Note: the PDK is modified. The flow below ran on IHP SG13G2 with a modified .lib file, in which the cells' delays, pin capacitances and power were randomly rescaled. The results are therefore not those of the original IHP SG13G2. The other PDK files (.lef, .gds, wire RC) are unchanged.

$ cat src/rtl/light_manager_multi.sv
// Encoder/button driven multi-channel PWM dimmer with synchronised, debounced inputs.
// Build option: define LIGHT_WRAP_EN for modulo-2^W brightness arithmetic (default saturates).
module light_manager_multi #(
  parameter int unsigned CLOCK_FREQ_MHZ = 100,
  parameter int unsigned DELAY_IN_US    = 1,
  parameter int unsigned PWM_VALUE_SIZE = 8,
  parameter int unsigned BRIGHTNESS_INC = 10,
  parameter int unsigned CHANNELS       = 4
) (
  input  logic                      clk_i,
  input  logic                      rst_i,
  input  logic                      a_i,
  input  logic                      b_i,
  input  logic                      btn_i,
  output logic [CHANNELS-1:0]       leds_o,
  output logic [CHANNELS-1:0]       sel_o,
  output logic [PWM_VALUE_SIZE-1:0] brightness_o
);

  localparam int unsigned W   = PWM_VALUE_SIZE;
  localparam int unsigned DLY = CLOCK_FREQ_MHZ * DELAY_IN_US;
  localparam int unsigned CW  = $clog2(DLY + 1);
  localparam int unsigned SW  = (CHANNELS > 1) ? $clog2(CHANNELS) : 1;
  localparam logic [W-1:0] MAX = '1;
  localparam logic [W-1:0] INC = W'(BRIGHTNESS_INC);

  typedef enum logic [2:0] {IDLE, R1, R2, R3, L1, L2, L3, ERR} state_t;

  // Bit order in the input vectors: {a, b, btn}
  logic [2:0]    sync1, sync2, filt;
  logic [CW-1:0] cnt [3];

  always_ff @(posedge clk_i or negedge rst_i) begin
    if (!rst_i) begin
      sync1 <= '1;
      sync2 <= '1;
    end else begin
      sync1 <= {a_i, b_i, btn_i};
      sync2 <= sync1;
    end
  end

  // Filtered bit flips only after DLY consecutive cycles of disagreement
  always_ff @(posedge clk_i or negedge rst_i) begin
    if (!rst_i) begin
      filt <= '1;
      for (int unsigned i = 0; i < 3; i++) cnt[i] <= '0;
    end else begin
      for (int unsigned i = 0; i < 3; i++) begin
        if (sync2[i] == filt[i]) begin
          cnt[i] <= '0;
        end else if (cnt[i] == CW'(DLY - 1)) begin
          filt[i] <= sync2[i];
          cnt[i]  <= '0;
        end else begin
          cnt[i] <= cnt[i] + CW'(1);
        end
      end
    end
  end

  state_t     state, state_nxt;
  logic       step_up, step_dn;
  logic [1:0] ab;

  assign ab = filt[2:1];

  always_ff @(posedge clk_i or negedge rst_i) begin
    if (!rst_i) state <= IDLE;
    else        state <= state_nxt;
  end

  always_comb begin
    state_nxt = state;
    step_up   = 1'b0;
    step_dn   = 1'b0;
    case (state)
      IDLE: case (ab)
              2'b01:   state_nxt = R1;
              2'b10:   state_nxt = L1;
              2'b00:   state_nxt = ERR;
              default: ;
            endcase
      R1:   case (ab)
              2'b00:   state_nxt = R2;
              2'b11:   state_nxt = IDLE;
              2'b10:   state_nxt = ERR;
              default: ;
            endcase
      R2:   case (ab)
              2'b10:   state_nxt = R3;
              2'b01:   state_nxt = R1;
              2'b11:   state_nxt = ERR;
              default: ;
            endcase
      R3:   case (ab)
              2'b11:   begin state_nxt = IDLE; step_up = 1'b1; end
              2'b00:   state_nxt = R2;
              2'b01:   state_nxt = ERR;
              default: ;
            endcase
      L1:   case (ab)
              2'b00:   state_nxt = L2;
              2'b11:   state_nxt = IDLE;
              2'b01:   state_nxt = ERR;
              default: ;
            endcase
      L2:   case (ab)
              2'b01:   state_nxt = L3;
              2'b10:   state_nxt = L1;
              2'b11:   state_nxt = ERR;
              default: ;
            endcase
      L3:   case (ab)
              2'b11:   begin state_nxt = IDLE; step_dn = 1'b1; end
              2'b00:   state_nxt = L2;
              2'b10:   state_nxt = ERR;
              default: ;
            endcase
      default: if (ab == 2'b11) state_nxt = IDLE;
    endcase
  end

  logic [W-1:0]  bright [CHANNELS];
  logic [SW-1:0] ch;
  logic          btn_q, btn_fall;
  logic [W-1:0]  cur, inc_v, dec_v;

  assign btn_fall = btn_q & ~filt[0];
  assign cur      = bright[ch];

  always_comb begin
`ifdef LIGHT_WRAP_EN
    inc_v = cur + INC;
    dec_v = cur - INC;
`else
    inc_v = (cur > MAX - INC) ? MAX : cur + INC;
    dec_v = (cur < INC) ? '0 : cur - INC;
`endif
  end

  // Step writes through the pre-advance channel index when both events coincide
  always_ff @(posedge clk_i or negedge rst_i) begin
    if (!rst_i) begin
      for (int unsigned k = 0; k < CHANNELS; k++) bright[k] <= '0;
      ch    <= '0;
      btn_q <= 1'b1;
    end else begin
      btn_q <= filt[0];
      if (step_up)      bright[ch] <= inc_v;
      else if (step_dn) bright[ch] <= dec_v;
      if (btn_fall) ch <= (ch == SW'(CHANNELS - 1)) ? '0 : ch + SW'(1);
    end
  end

  always_comb begin
    sel_o     = '0;
    sel_o[ch] = 1'b1;
  end

  assign brightness_o = cur;

  logic [W-1:0] pwm_cnt;

  always_ff @(posedge clk_i or negedge rst_i) begin
    if (!rst_i) begin
      pwm_cnt <= '0;
      leds_o  <= '0;
    end else begin
      pwm_cnt <= (pwm_cnt == MAX - W'(1)) ? '0 : pwm_cnt + W'(1);
      for (int unsigned k = 0; k < CHANNELS; k++) leds_o[k] <= (pwm_cnt < bright[k]);
    end
  end

endmodule

$ cat config.mk
export PLATFORM = ihp-sg13g2
export DESIGN_NAME = light_manager_multi
export DESIGN_NICKNAME = d
export VERILOG_FILES = /design/src/rtl/light_manager_multi.sv
export SDC_FILE = /design/constraint.sdc
export NUM_CORES = 1
export LEC_CHECK = 0
export BUFFER_PORTS_ARGS = -buffer_cell sg13g2_buf_2
export CORE_MARGIN = 20
export CORE_UTILIZATION = 60
export DETAILED_ROUTE_END_ITERATION = 16
export LIB_FILES = /design/modified/sg13g2_stdcell_typ_1p20V_25C.lib
export PLACE_DENSITY = 0.8
export SYNTH_ARGS = -nofsm -noshare
export SYNTH_HDL_FRONTEND = slang
export SYNTH_SLANG_ARGS = --single-unit
$ cat constraint.sdc
create_clock -name clk_i -period 1.46 [get_ports clk_i]
set_input_delay 0.073 -clock clk_i [delete_from_list [all_inputs] [get_ports clk_i]]
set_output_delay 0.073 -clock clk_i [all_outputs]
set_load 0.03 [all_outputs]
$ cat ihp-sg13g2_excerpts/config.mk
# From ihp-sg13g2/config.mk (excerpt)
# A value set with ?= is a default, which the design's own settings replace.
export DONT_USE_CELLS += \
sg13g2_lgcp_1 \
sg13g2_sighold \
sg13g2_slgcp_1 \
sg13g2_dfrbp_2
export IO_PLACER_V ?= Metal2
export IO_PLACER_H ?= Metal3
export CORE_MARGIN ?= 17.5
export PLACE_DENSITY ?= 0.65
export MIN_ROUTING_LAYER    ?= Metal2
export MAX_ROUTING_LAYER    ?= Metal5
$ cat ihp-sg13g2_excerpts/tech.lef
# From ihp-sg13g2/lef/sg13g2_tech.lef (excerpt)
LAYER Metal2
  TYPE ROUTING ;
  DIRECTION VERTICAL ;
  PITCH 0.48 ;
  WIDTH 0.20 ;
END Metal2
LAYER Metal3
  TYPE ROUTING ;
  DIRECTION HORIZONTAL ;
  PITCH 0.42 ;
  WIDTH 0.20 ;
END Metal3
LAYER Metal4
  TYPE ROUTING ;
  DIRECTION VERTICAL ;
  PITCH 0.48 ;
  WIDTH 0.20 ;
END Metal4
LAYER Metal5
  TYPE ROUTING ;
  DIRECTION HORIZONTAL ;
  PITCH 0.42 ;
  WIDTH 0.20 ;
END Metal5
# From ihp-sg13g2/lef/sg13g2_stdcell.lef (excerpt)
SITE CoreSite
  CLASS CORE ;
  SIZE 0.48 BY 3.78 ;
END CoreSite
$ cat ihp-sg13g2_excerpts/setRC.tcl
# From ihp-sg13g2/setRC.tcl (excerpt)
# kohm/um and pF/um, for estimates until the routed wires are extracted.
set_layer_rc -layer Metal2 -resistance 2.53519E-03 -capacitance 1.69121E-04
set_layer_rc -layer Metal3 -resistance 1.54329E-03 -capacitance 1.82832E-04
set_layer_rc -layer Metal4 -resistance 6.31424E-04 -capacitance 1.66454E-04
set_layer_rc -layer Metal5 -resistance 6.84051E-04 -capacitance 8.57431E-05
set_wire_rc -signal -resistance 2.07259E-03 -capacitance 1.73072E-04
set_wire_rc -clock -resistance 2.48603E-03 -capacitance 1.44812E-04
$ cat ihp-sg13g2_excerpts/modified/cells.lib
/* modified .lib (not the original values) */
/* An excerpt, not the whole library; the values are the modified ones that the flow read. It holds,
   for a selection of cell families, the type with the most total area after synthesis (run 1). Some
   cells of the worst setup path after layout (run 1) are included. Delay tables are given for some
   arcs of that path, cut to the rows and columns near its slews and loads. Of an arc's conditions,
   only those that set its delay on the path are kept. Further tables are examples, with their first
   few index points only. Everything else is left out. */
/* /design/modified/sg13g2_stdcell_typ_1p20V_25C.lib (modified) */
library (sg13g2_stdcell_typ_1p20V_25C) {
  delay_model : table_lookup;
  capacitive_load_unit (1,pf);
  leakage_power_unit : "1pW";
  time_unit : "1ns";
  voltage_unit : "1V";
  nom_voltage : 1.2;
  power_lut_template (POWER_7x7ds1) {
    variable_1 : input_transition_time;
    variable_2 : total_output_net_capacitance;
  }
  lu_table_template (TIMING_DELAY_7x7ds1) {
    variable_1 : input_net_transition;
    variable_2 : total_output_net_capacitance;
  }
  power_lut_template (passive_POWER_7x1ds1) {
    variable_1 : input_transition_time;
  }
  cell (sg13g2_a21oi_1) {
    area : 9.072;
    cell_leakage_power : 145.386;
    pin (Y) {
      direction : "output";
      function : "!((A1*A2)+B1)";
      timing () {
        related_pin : "B1";
        timing_sense : negative_unate;
        timing_type : combinational;
        when : "(A1 * !A2)";
        cell_fall (TIMING_DELAY_7x7ds1) {
          index_1 ("0.0186, 0.0966, 0.174, 0.3294");
          index_2 ("0.001, 0.0234, 0.039");
          values ( \
            "0.0151375, 0.0505601, 0.0741744", \
            "0.029953, 0.0819556, 0.107632", \
            "0.0378368, 0.105413, 0.135515", \
            "0.0479832, 0.140594, 0.17915" \
          );
        }
      }
    }
    pin (A1) {
      direction : "input";
      capacitance : 0.00328517;
    }
    pin (A2) {
      direction : "input";
      capacitance : 0.00332394;
    }
    pin (B1) {
      direction : "input";
      capacitance : 0.00313734;
    }
  }
  cell (sg13g2_and4_1) {
    area : 14.5152;
    cell_leakage_power : 288.627;
    pin (X) {
      direction : "output";
      function : "(A*B*C*D)";
      timing () {
        related_pin : "A";
        timing_sense : positive_unate;
        timing_type : combinational;
        cell_rise (TIMING_DELAY_7x7ds1) {
          index_1 ("0.0186, 0.0966, 0.174");
          index_2 ("0.001, 0.0234");
          values ( \
            "0.0796481, 0.137655", \
            "0.100702, 0.159189", \
            "0.117897, 0.177026" \
          );
        }
      }
    }
    pin (A) {
      direction : "input";
      capacitance : 0.00234607;
    }
    pin (B) {
      direction : "input";
      capacitance : 0.00247083;
    }
    pin (C) {
      direction : "input";
      capacitance : 0.00246628;
    }
    pin (D) {
      direction : "input";
      capacitance : 0.00247416;
    }
  }
  cell (sg13g2_buf_1) {
    area : 7.2576;
    cell_leakage_power : 174.301;
    pin (X) {
      direction : "output";
      function : "A";
      timing () {
        related_pin : "A";
        timing_sense : positive_unate;
        timing_type : combinational;
        cell_rise (TIMING_DELAY_7x7ds1) {
          index_1 ("0.0186, 0.0966, 0.174");
          index_2 ("0.0234, 0.039");
          values ( \
            "0.0910989, 0.125524", \
            "0.11789, 0.152371", \
            "0.134915, 0.169331" \
          );
        }
      }
    }
    pin (A) {
      direction : "input";
      capacitance : 0.00192388;
    }
  }
  cell (sg13g2_buf_4) {
    area : 14.5152;
    pin (X) {
      direction : "output";
      function : "A";
      timing () {
        related_pin : "A";
        timing_sense : positive_unate;
        timing_type : combinational;
        cell_rise (TIMING_DELAY_7x7ds1) {
          index_1 ("0.0186, 0.0966");
          index_2 ("0.001, 0.0936");
          values ( \
            "0.0559815, 0.115713", \
            "0.088924, 0.14959" \
          );
        }
      }
    }
    pin (A) {
      direction : "input";
      capacitance : 0.00314683;
    }
  }
  cell (sg13g2_dfrbpq_1) {
    area : 48.9888;
    cell_leakage_power : 689.197;
    pin (Q) {
      direction : "output";
      function : "IQ";
      timing () {
        related_pin : "CLK";
        timing_sense : non_unate;
        timing_type : rising_edge;
        cell_rise (TIMING_DELAY_7x7ds1) {
          index_1 ("0.0186, 0.0966");
          index_2 ("0.0234, 0.039, 0.0648");
          values ( \
            "0.17946, 0.214546, 0.272761", \
            "0.210359, 0.245539, 0.303463" \
          );
        }
      }
    }
    pin (CLK) {
      direction : "input";
      capacitance : 0.00268659;
      internal_power () {
        rise_power (passive_POWER_7x1ds1) {
          index_1 ("0.0186, 0.0966");
          values ( \
            "0.0106049, 0.0102341" \
          );
        }
      }
    }
    pin (D) {
      direction : "input";
      capacitance : 0.00137703;
    }
    pin (RESET_B) {
      direction : "input";
      capacitance : 0.00493406;
    }
    ff (IQ,IQN) {
      clear : "RESET_B'";
      clocked_on : "CLK";
      next_state : "D";
    }
  }
  cell (sg13g2_inv_1) {
    area : 5.4432;
    cell_leakage_power : 163.178;
    pin (Y) {
      direction : "output";
      function : "!(A)";
      timing () {
        related_pin : "A";
        timing_sense : negative_unate;
        timing_type : combinational;
        cell_rise (TIMING_DELAY_7x7ds1) {
          index_1 ("0.0186, 0.0966");
          index_2 ("0.001, 0.0234, 0.039");
          values ( \
            "0.0158348, 0.0653706, 0.0986655", \
            "0.0306717, 0.0980818, 0.132703" \
          );
        }
      }
    }
    pin (A) {
      direction : "input";
      capacitance : 0.00226529;
    }
  }
  cell (sg13g2_mux2_1) {
    area : 18.144;
    cell_leakage_power : 613.384;
    pin (X) {
      direction : "output";
      function : "(!S*A0)+(S*A1)";
    }
    pin (A0) {
      direction : "input";
      capacitance : 0.00225225;
    }
    pin (A1) {
      direction : "input";
      capacitance : 0.00233653;
    }
    pin (S) {
      direction : "input";
      capacitance : 0.00409075;
    }
  }
  cell (sg13g2_mux4_1) {
    area : 38.1024;
    pin (X) {
      direction : "output";
      function : "(A0*(!S0*!S1))+(A1*(S0*!S1))+(A2*(!S0*S1))+(A3*(S0*S1))";
      timing () {
        related_pin : "S0";
        timing_sense : positive_unate;
        timing_type : combinational;
        when : "(!A2 * A3 * S1)";
        cell_rise (TIMING_DELAY_7x7ds1) {
          index_1 ("0.0186, 0.0966, 0.174");
          index_2 ("0.001, 0.0234, 0.039");
          values ( \
            "0.0927642, 0.154933, 0.189372", \
            "0.122137, 0.184449, 0.219151", \
            "0.144424, 0.207965, 0.242825" \
          );
        }
      }
    }
    pin (A0) {
      direction : "input";
      capacitance : 0.00225374;
    }
    pin (A1) {
      direction : "input";
      capacitance : 0.00223539;
    }
    pin (A2) {
      direction : "input";
      capacitance : 0.00225265;
    }
    pin (A3) {
      direction : "input";
      capacitance : 0.00230268;
    }
    pin (S0) {
      direction : "input";
      capacitance : 0.00668151;
    }
    pin (S1) {
      direction : "input";
      capacitance : 0.00406462;
    }
  }
  cell (sg13g2_nand2_1) {
    area : 7.2576;
    cell_leakage_power : 160.866;
    pin (Y) {
      direction : "output";
      function : "!(A*B)";
      timing () {
        related_pin : "A";
        timing_sense : negative_unate;
        timing_type : combinational;
        cell_rise (TIMING_DELAY_7x7ds1) {
          index_1 ("0.0186, 0.0966");
          index_2 ("0.001, 0.0234, 0.039");
          values ( \
            "0.0168113, 0.0642766, 0.096271", \
            "0.0323421, 0.0958396, 0.128975" \
          );
        }
      }
      internal_power () {
        related_pin : "B";
        rise_power (POWER_7x7ds1) {
          index_1 ("0.0186, 0.0966");
          index_2 ("0.001, 0.0234, 0.039");
          values ( \
            "0.0020716, 0.00222829, 0.00220208", \
            "0.00190959, 0.00208372, 0.00208924" \
          );
        }
      }
    }
    pin (A) {
      direction : "input";
      capacitance : 0.00323224;
    }
    pin (B) {
      direction : "input";
      capacitance : 0.00333549;
    }
  }
  cell (sg13g2_nor2_1) {
    area : 7.2576;
    cell_leakage_power : 189.895;
    pin (Y) {
      direction : "output";
      function : "!(A+B)";
    }
    pin (A) {
      direction : "input";
      capacitance : 0.00304068;
    }
    pin (B) {
      direction : "input";
      capacitance : 0.00291906;
    }
  }
  cell (sg13g2_nor3_1) {
    area : 9.072;
    pin (Y) {
      direction : "output";
      function : "!(A+B+C)";
      timing () {
        related_pin : "C";
        timing_sense : negative_unate;
        timing_type : combinational;
        cell_rise (TIMING_DELAY_7x7ds1) {
          index_1 ("0.0186, 0.0966, 0.174");
          index_2 ("0.001, 0.0234, 0.039");
          values ( \
            "0.0340814, 0.15866, 0.243361", \
            "0.0495554, 0.176898, 0.261931", \
            "0.0597666, 0.195701, 0.28054" \
          );
        }
      }
    }
    pin (A) {
      direction : "input";
      capacitance : 0.00301098;
    }
    pin (B) {
      direction : "input";
      capacitance : 0.00302226;
    }
    pin (C) {
      direction : "input";
      capacitance : 0.00289876;
    }
  }
  cell (sg13g2_o21ai_1) {
    area : 9.072;
    cell_leakage_power : 269.743;
    pin (Y) {
      direction : "output";
      function : "!((A1+A2)*B1)";
      timing () {
        related_pin : "A2";
        timing_sense : negative_unate;
        timing_type : combinational;
        cell_rise (TIMING_DELAY_7x7ds1) {
          index_1 ("0.0186, 0.0966, 0.174");
          index_2 ("0.001, 0.0234, 0.039");
          values ( \
            "0.0590686, 0.218528, 0.326973", \
            "0.0887764, 0.254512, 0.363313", \
            "0.109627, 0.289663, 0.398907" \
          );
        }
      }
      internal_power () {
        related_pin : "B1";
        rise_power (POWER_7x7ds1) {
          index_1 ("0.0186, 0.0966, 0.174");
          index_2 ("0.001, 0.0234");
          values ( \
            "0.00160531, 0.00209212", \
            "0.00145993, 0.00186839", \
            "0.00160048, 0.00173127" \
          );
        }
      }
    }
    pin (A1) {
      direction : "input";
      capacitance : 0.00374242;
    }
    pin (A2) {
      direction : "input";
      capacitance : 0.00370807;
    }
    pin (B1) {
      direction : "input";
      capacitance : 0.00356269;
    }
  }
  cell (sg13g2_or3_1) {
    area : 12.7008;
    cell_leakage_power : 224.338;
    pin (X) {
      direction : "output";
      function : "(A+B+C)";
      timing () {
        related_pin : "A";
        timing_sense : positive_unate;
        timing_type : combinational;
        cell_rise (TIMING_DELAY_7x7ds1) {
          index_1 ("0.0186, 0.0966, 0.174");
          index_2 ("0.001, 0.0234");
          values ( \
            "0.0380883, 0.0779962", \
            "0.0622108, 0.102351", \
            "0.078611, 0.119396" \
          );
        }
      }
    }
    pin (A) {
      direction : "input";
      capacitance : 0.00215321;
    }
    pin (B) {
      direction : "input";
      capacitance : 0.00209793;
    }
    pin (C) {
      direction : "input";
      capacitance : 0.00199456;
    }
  }
  cell (sg13g2_xnor2_1) {
    area : 14.5152;
    cell_leakage_power : 253.197;
    pin (Y) {
      direction : "output";
      function : "!(A^B)";
      timing () {
        related_pin : "A";
        timing_sense : non_unate;
        timing_type : combinational;
        cell_rise (TIMING_DELAY_7x7ds1) {
          index_1 ("0.0186, 0.0966, 0.174");
          index_2 ("0.001, 0.0234");
          values ( \
            "0.0516763, 0.177094", \
            "0.0778409, 0.207654", \
            "0.0940948, 0.234049" \
          );
        }
      }
    }
    pin (A) {
      direction : "input";
      capacitance : 0.00517205;
    }
    pin (B) {
      direction : "input";
      capacitance : 0.00468125;
    }
  }
}
Results with the modified .lib:
# The excerpt's cells in the synthesized netlist (run 1)
[synth_cells_by_type]
columns = ["cell", "n", "area_um2"]
rows = [
  ["dfrbpq_1", 80, 3919.1],
  ["o21ai_1", 53, 480.8],
  ["nand2_1", 56, 406.4],
  ["mux2_1", 20, 362.9],
  ["nor2_1", 46, 333.8],
  ["mux4_1", 8, 304.8],
  ["xnor2_1", 20, 290.3],
  ["nor3_1", 24, 217.7],
  ["buf_1", 22, 159.7],
  ["inv_1", 29, 157.9],
  ["a21oi_1", 17, 154.2],
  ["and4_1", 6, 87.1],
  ["buf_4", 4, 58.1],
  ["or3_1", 3, 38.1],
  ["other types (17)", 125, 1429.7],
  ["total", 513, 8400.6],
]

# Worst setup path after layout (run 1), arc by arc
# Extracted parasitics: loads include the wires, and delays are computed at the effective capacitance, not at the whole load.
[layout_launch]
path_kind = "register -> register"
launch_clock_arrival_ns = 0.2333
[layout_path_arcs]
columns = ["cell", "arc", "edge_in_out", "wire_delay_in_ns", "in_slew_ns", "load_pF", "arc_delay_ns", "t_out_ns"]
rows = [
  ["dfrbpq_1", "CLK to Q", "rise to rise", 0.0000, 0.0231, 0.0276, 0.1905, 0.4239],
  ["buf_4", "A to X", "rise to rise", 0.0003, 0.0953, 0.0515, 0.1211, 0.5452],
  ["mux4_1", "S0 to X", "rise to rise", 0.0003, 0.0533, 0.0102, 0.1315, 0.6770],
  ["buf_1", "A to X", "rise to rise", 0.0002, 0.0471, 0.0246, 0.1035, 0.7807],
  ["buf_1", "A to X", "rise to rise", 0.0001, 0.0842, 0.0367, 0.1430, 0.9238],
  ["a21oi_1", "B1 to Y", "rise to fall", 0.0001, 0.1225, 0.0102, 0.0560, 0.9799],
  ["nor3_1", "C to Y", "fall to rise", 0.0001, 0.0551, 0.0215, 0.1566, 1.1366],
  ["a21oi_1", "A2 to Y", "rise to fall", 0.0002, 0.1867, 0.0046, 0.0767, 1.2134],
  ["o21ai_1", "A2 to Y", "fall to rise", 0.0000, 0.0444, 0.0170, 0.1838, 1.3973],
  ["mux2_1", "A1 to X", "rise to rise", 0.0003, 0.1982, 0.0061, 0.1168, 1.5144],
]
[layout_capture]
arrival_time_ns = 1.5144
t_required_ns = 1.5995
path_slack_ns = 0.0850

Results with the modified .lib:
==> results of run 1 <==
[metrics by stage]
stage	cell area, sq um	utilization, %	hold WS, ns	setup TNS [ns]
6_report	8950	66.8	0.0213	0
5_1_grt	8950	66.8	0.0180	-0.0469
4_1_cts	8910	66.5	0.0187	0
3_5_place_dp	8470	63.2	0.148	0
3_3_place_gp	8470	63.2	0.149	0
2_1_floorplan	8400	-	0.113	0
[layout make-up]
type                       instances  area, sq um  share of cell area (%)
sequential                        80         3920                    43.8
multi-input combinational        362         3850                    43.1
timing repair buffer              74          619                    6.91
inverter                          30          167                    1.86
clock buffer                      17          392                    4.38
[critical path: cells and delay by family, from the launching register on]
| family | cells | cell delay, ns |
|---|---|---|
| AOI/OAI and AO/OA | 3 | 0.32 |
| buffers and inverters | 3 | 0.36 |
| DFF | 1 | 0.19 |
| muxes | 2 | 0.25 |
| and+or+nand+nor | 1 | 0.16 |
[synth_stat cells (all sizes together)]
cell,instances
a21o,1
a21oi,17
a221oi,8
a22oi,1
and2,5
and3,1
and4,6
buf,41
dfrbpq,80
inv,30
mux2,20
mux4,8
nand2,56
nand2b,23
nand3,11
nand3b,10
nand4,15
nor2,46
nor2b,14
nor3,24
nor4,7
o21ai,53
or2,2
or3,3
xnor2,20
xor2,11
[repair_timing]
action                                  in CTS  in global routing
hold endpoints to repair                     3                  0
pin swaps                                    1                  4
gates resized for setup                      0                  2
endpoints found under the setup margin       1                 20
setup buffers                                0                  4
hold buffers                                 3                  0
[power groups by stage]
stage / Clock, uW / Combinational, uW / Sequential (uW)
5_1_grt: 1340 / 79.0 / 2880
4_1_cts: 1270 / 72.0 / 2880
3_5_place_dp: 0 / 67.0 / 2900
6_report: 1250 / 71.3 / 2880
3_3_place_gp: 0 / 64.7 / 2900
2_1_floorplan: 0 / 31.4 / 2890
[worst max path at each step]
stage | slack, ns | cells after the start | end
2_1_floorplan | 0.33 | 9 | bright[30]
3_3_place_gp | 0.1 | 9 | bright[4]
3_5_place_dp | 0.006 | 9 | bright[4]
4_1_cts | 0.01 | 9 | bright[4]
5_1_grt | -0.01 | 9 | bright[0]
6_report | 0.09 | 9 | bright[0]
[cells by family (layout without fill, tap and decap cells)]
family | count (synthesis) | after routing | synth area share (%)
flip-flops | 80 | 80 | 46.7
XOR/XNOR | 31 | 31 | 5.36
multiplexers | 28 | 28 | 7.95
AO/OA/AOI/OAI | 80 | 80 | 9.22
AND/OR/NAND/NOR | 223 | 223 | 23.3
buffers and inverters | 71 | 121 | 7.47
[registers in the layout, summed over array words and instances (netlist names)]
name / count
state: 3
leds_o: 4
filt: 3
sync1: 3
bright: 32
sync2: 3
pwm_cnt: 8
ch: 2
btn_q: 1
cnt: 21
[routing by layer]
layer	routed length (um)	share of wire (%)
Metal2	7640	54
Metal3	5710	40
Metal4	743	5.3
Metal5	0	0
==> impl_metrics.tcl, run 1 <==
set metrics [dict create \
    fmax_ghz 0.727 \
    vias_per_cell 6.72 \
    avgSynthCellArea_sq_um 16.4 \
    cp-end-kind "register" \
    leakagePower_uw 0.534 \
    io_buffers 20 \
    p_total_uw 4200 \
    skew_ns 0.00301 \
    violations "max-fanout violations" \
    grt_pass1_wl_mm 22.9 \
    max_stage_delay_ns 0.19 \
    die_x_um 158 \
    clockRootBuffer "buf_4" \
    report.final.slew_viol_count 0 \
    clk_latency_ns 0.24 \
    dp.cells 539 \
    max_slew_margin_pct 87.6 \
    antenna_cells 0 \
    crit_arrival_ns 1.51 \
    wire_per_inst_um 25.0 \
    initial_core_util_pct 62.7 \
    antenna_found_initial 0 \
    yosys.cell_types.count 31 \
    antenna_left 0 \
    cpMaxStageDelayCell "dfrbpq_1" \
    clk_pin_slew_worst_paths_ns 0.02 \
    metal4_usage_pct 0.278 \
    fin_ws_ns 0.0851 \
    power_density_mw_per_mm2 469 \
    drc 0 \
    io_pins 21 \
    drtPass1Iterations 5 \
    maxCapViolations 0 \
    p_int_uw 3640 \
    crit_start "ch[1]" \
    gr-usage-metal2_pct 21.3 \
    most-common-layout-cells "dfrbpq_1, nand2_1, o21ai_1, nor2_1, buf_1" \
    use_metal3_pct 11.6 \
    tap_cells 0 \
    nNetsFinal 570 \
    seqPwrFrac_pct 68.6 \
    tightest_slew_ns 0.310 \
    worstPathMaxFanout 8 \
    r2r_start "ch[1]" \
    cts_made_buffers 17 \
    layout_commonest_cell "dfrbpq_1" \
    r2r_cells 9 \
    htreeDepth 4 \
    start_kind "register" \
    preCtsSetupSlack_ns 0.00570 \
    r2r_end "bright[0]" \
    tritoncts "built" \
    routed_wl_mm 14.1 \
    netlist_area_sq_mm 0.00840 \
    grt_pass1_vias 3659 \
    p_sw_share_pct 13.2 \
    busiest_layer "Metal2" \
    die_y_um 158 \
    dieArea_sq_mm 0.0251 \
    synth_top_area_share_pct 46.7 \
    hpwl_mm 10.8 \
    area_growth_syn_to_layout_pct 6.54 \
    ys_ff_latch 80 \
    grt_max_degree 17 \
    synth_area_leaders "dfrbpq_1, o21ai_1, nand2_1" \
    hold_path.class "primary input to asynchronous set/reset pin" \
    yosysSeqAreaShare_pct 46.7 \
    syn_inst 513 \
    grt_use_total_pct 7.98 \
    globalRoute.totalOverflow 0 \
    drv_fanout 1 \
    synth_top_cell_by_area "dfrbpq_1" \
    report.final.setup_viol 0 \
    yosys_warnings 1 \
    power_frac_comb_pct 1.7 \
    fin_crit_sh_pct 94.2 \
    syn_nets 518 \
    coreArea_sq_mm 0.0134 \
    criticalPathCategory "register to register" \
    fill_cells 618 \
    rrSetupSlack_ns 0.09 \
    dr.first_iter.drc_count 291 \
    clockPowerShare_pct 29.7 \
    path_cells "buf_4 > mux4_1 > buf_1 > buf_1 > a21oi_1 > nor3_1 > a21oi_1 > o21ai_1 > mux2_1" \
    vias 3786 \
    cp.required_ns 1.60 \
    layoutNonFillerInstCount 563 \
    p_sw_uw 552 \
    gp_congestion 0.485 \
    clock_sinks 80 \
    hold_viol 0 \
    outcome "complete, but fails checks" \
    rsz0062_at_grt "yes" \
    final_layout_size_suffix_gt1_share_pct 8.17 \
    rows 30 \
    clock_path_buffers 2 \
    ir_drop_mv 7.38 \
    post-route-min-period_ns 1.37 \
]
Power figures use the tool's default switching activity.
==> inputs of run 2 (changes only) <==
--- a/config.mk
+++ b/config.mk
@@ -6,6 +6,7 @@
 export NUM_CORES = 1
 export LEC_CHECK = 0
 export BUFFER_PORTS_ARGS = -buffer_cell sg13g2_buf_2
+export CORE_ASPECT_RATIO = 1.25
 export CORE_MARGIN = 20
 export CORE_UTILIZATION = 60
 export DETAILED_ROUTE_END_ITERATION = 16
Results with the modified .lib:
==> run 2 against run 1 <==
The flow still finishes with violations (max-fanout violations). Routed wire length decreased by 5.0%. Sequential cell count is the same. Sequential power is essentially flat. Sequential share of layout area barely moved. Fmax down 1.7%. Core utilization decreased by 0.93 points. Cell count is 0.18% higher.
==> impl_metrics.tcl, run 2 (same netlist as run 1, synthesis figures left out) <==
set metrics [dict create \
    cp-end-kind "register" \
    cp.buffers_inverters 2 \
    drtPass1Iterations 4 \
    tightest_slew_ns 0.353 \
    tritoncts "built" \
    clockRootBuffer "buf_4" \
    clock_path_buffers 2 \
    violations "max-fanout violations" \
    gp_congestion 0.482 \
    reg_top3 "bright (32), cnt (21), pwm_cnt (8)" \
    wire_per_inst_um 23.7 \
    cp_top_family "buffers and inverters" \
    clock_sinks 80 \
    hold_viol 0 \
    die_y_um 172 \
    cp.required_ns 1.61 \
    p_total_uw 4210 \
    cpMaxStageDelayCell "dfrbpq_1" \
    grt_max_degree 17 \
    io_buffers 20 \
    antenna_left 0 \
    clockPowerShare_pct 30.0 \
    layout_commonest_cell "dfrbpq_1" \
    criticalPathCategory "register to register" \
    report.final.setup_viol 0 \
    largest_reg_flops 32 \
    outcome "complete, but fails checks" \
    hpwl_mm 10.3 \
    hold_path.class "primary input to asynchronous set/reset pin" \
    final_layout_size_suffix_gt1_share_pct 7.45 \
    vias_per_cell 6.67 \
    p_int_uw 3640 \
    regMostFlops "bright" \
    vias 3763 \
    path_cells "buf_2 > mux4_1 > buf_1 > nand2_1 > nor3_1 > a21oi_1 > o21ai_1 > mux2_1" \
    fin_crit_sh_pct 95.8 \
    area_growth_syn_to_layout_pct 6.48 \
    fmax_ghz 0.715 \
    p_sw_share_pct 13.5 \
    dr.first_iter.drc_count 184 \
    leakagePower_uw 0.551 \
    coreArea_sq_mm 0.0136 \
    clk_latency_ns 0.24 \
    grt_use_total_pct 7.61 \
    drv_fanout 1 \
    power_frac_comb_pct 1.7 \
    report.final.slew_viol_count 0 \
    crit_arrival_ns 1.54 \
    worstPathMaxFanout 8 \
    nNetsFinal 571 \
    drc 0 \
    seqPwrFrac_pct 68.3 \
    io_pins 21 \
    start_kind "register" \
    most-common-layout-cells "dfrbpq_1, nand2_1, o21ai_1, buf_1, nor2_1" \
    dieArea_sq_mm 0.0251 \
    p_sw_uw 567 \
    antenna_cells 0 \
    max_slew_margin_pct 85.9 \
    skew_ns 0.00419 \
    grt_pass1_wl_mm 21.8 \
    htreeDepth 4 \
    grt_pass1_vias 3548 \
    clk_pin_slew_worst_paths_ns 0.02 \
    max_stage_delay_ns 0.26 \
    initial_core_util_pct 61.9 \
    rsz0062_at_grt "no" \
    routed_wl_mm 13.4 \
    ir_drop_mv 5.50 \
    maxCapViolations 0 \
    antenna_found_initial 0 \
    tap_cells 0 \
    power_density_mw_per_mm2 471 \
    globalRoute.totalOverflow 0 \
    die_x_um 146 \
    tns_ns 0 \
    rows 34 \
    cts_made_buffers 17 \
    post-route-min-period_ns 1.40 \
]
run 2: through the flow:
step                      setup WS (ns)  utilization, %  cell area, sq um  hold WS (ns)  std cells
final                            0.0614            65.9              8940         0.121        564
after global routing            0.00171            65.9              8940         0.120        564
after CTS                        0.0442            65.7              8920         0.122        561
after detailed placement         0.0521            62.5              8480         0.149        541
after global placement            0.133            62.5              8480         0.149        541
after floorplan                   0.325               -              8400         0.113        513
run 2: final timing paths:
path,slack [ns],to,startpoint,cells past startpoint
setup / recovery,0.06,bright[8],ch[1],8
hold / removal,0.12,filt[1],rst_i,2
setup reg to reg,0.06,bright[8],ch[1],8
hold reg to reg,0.15,sync2[0],sync1[0],0
max in group asynchronous,0.96,pwm_cnt[5],rst_i,4
min in group clk_i,0.15,sync2[0],sync1[0],0
run 2: area by class of cell:
type / count / area, sq um
fill: 642 / 4630
timing repair buffer: 75 / 615
sequential: 80 / 3920
multi-input combinational: 362 / 3850
inverter: 30 / 165
clock buffer: 17 / 392
run 2: power by group through the flow:
stage / registers [uW] / clock network, uW / logic [uW]
after floorplan: 2890 / 0 / 31.4
after global placement: 2900 / 0 / 65.4
after detailed placement: 2900 / 0 / 67.8
after CTS: 2880 / 1290 / 72.6
after global routing: 2880 / 1370 / 80.5
final: 2880 / 1260 / 71.4
run 2: metal layers:
layer	track usage, %	up-vias	wire (um)
Metal1	-	1921	-
Metal2	20.7	1706	7260
Metal3	10.8	134	5420
Metal4	0.303	2	713
Metal5	0	-	1
run 2: worst register-to-register path, stage by stage (launching register included):
cell	delay, ns
dfrbpq_1	0.26
buf_2	0.16
mux4_1	0.15
buf_1	0.12
nand2_1	0.07
nor3_1	0.18
a21oi_1	0.08
o21ai_1	0.18
mux2_1	0.11
run 2: timing repair:
action	in CTS	in global routing
resized for setup	0	0
hold buffers	3	0
endpoints found under the setup margin	0	12
setup buffers	0	3
hold endpoints to repair	3	0
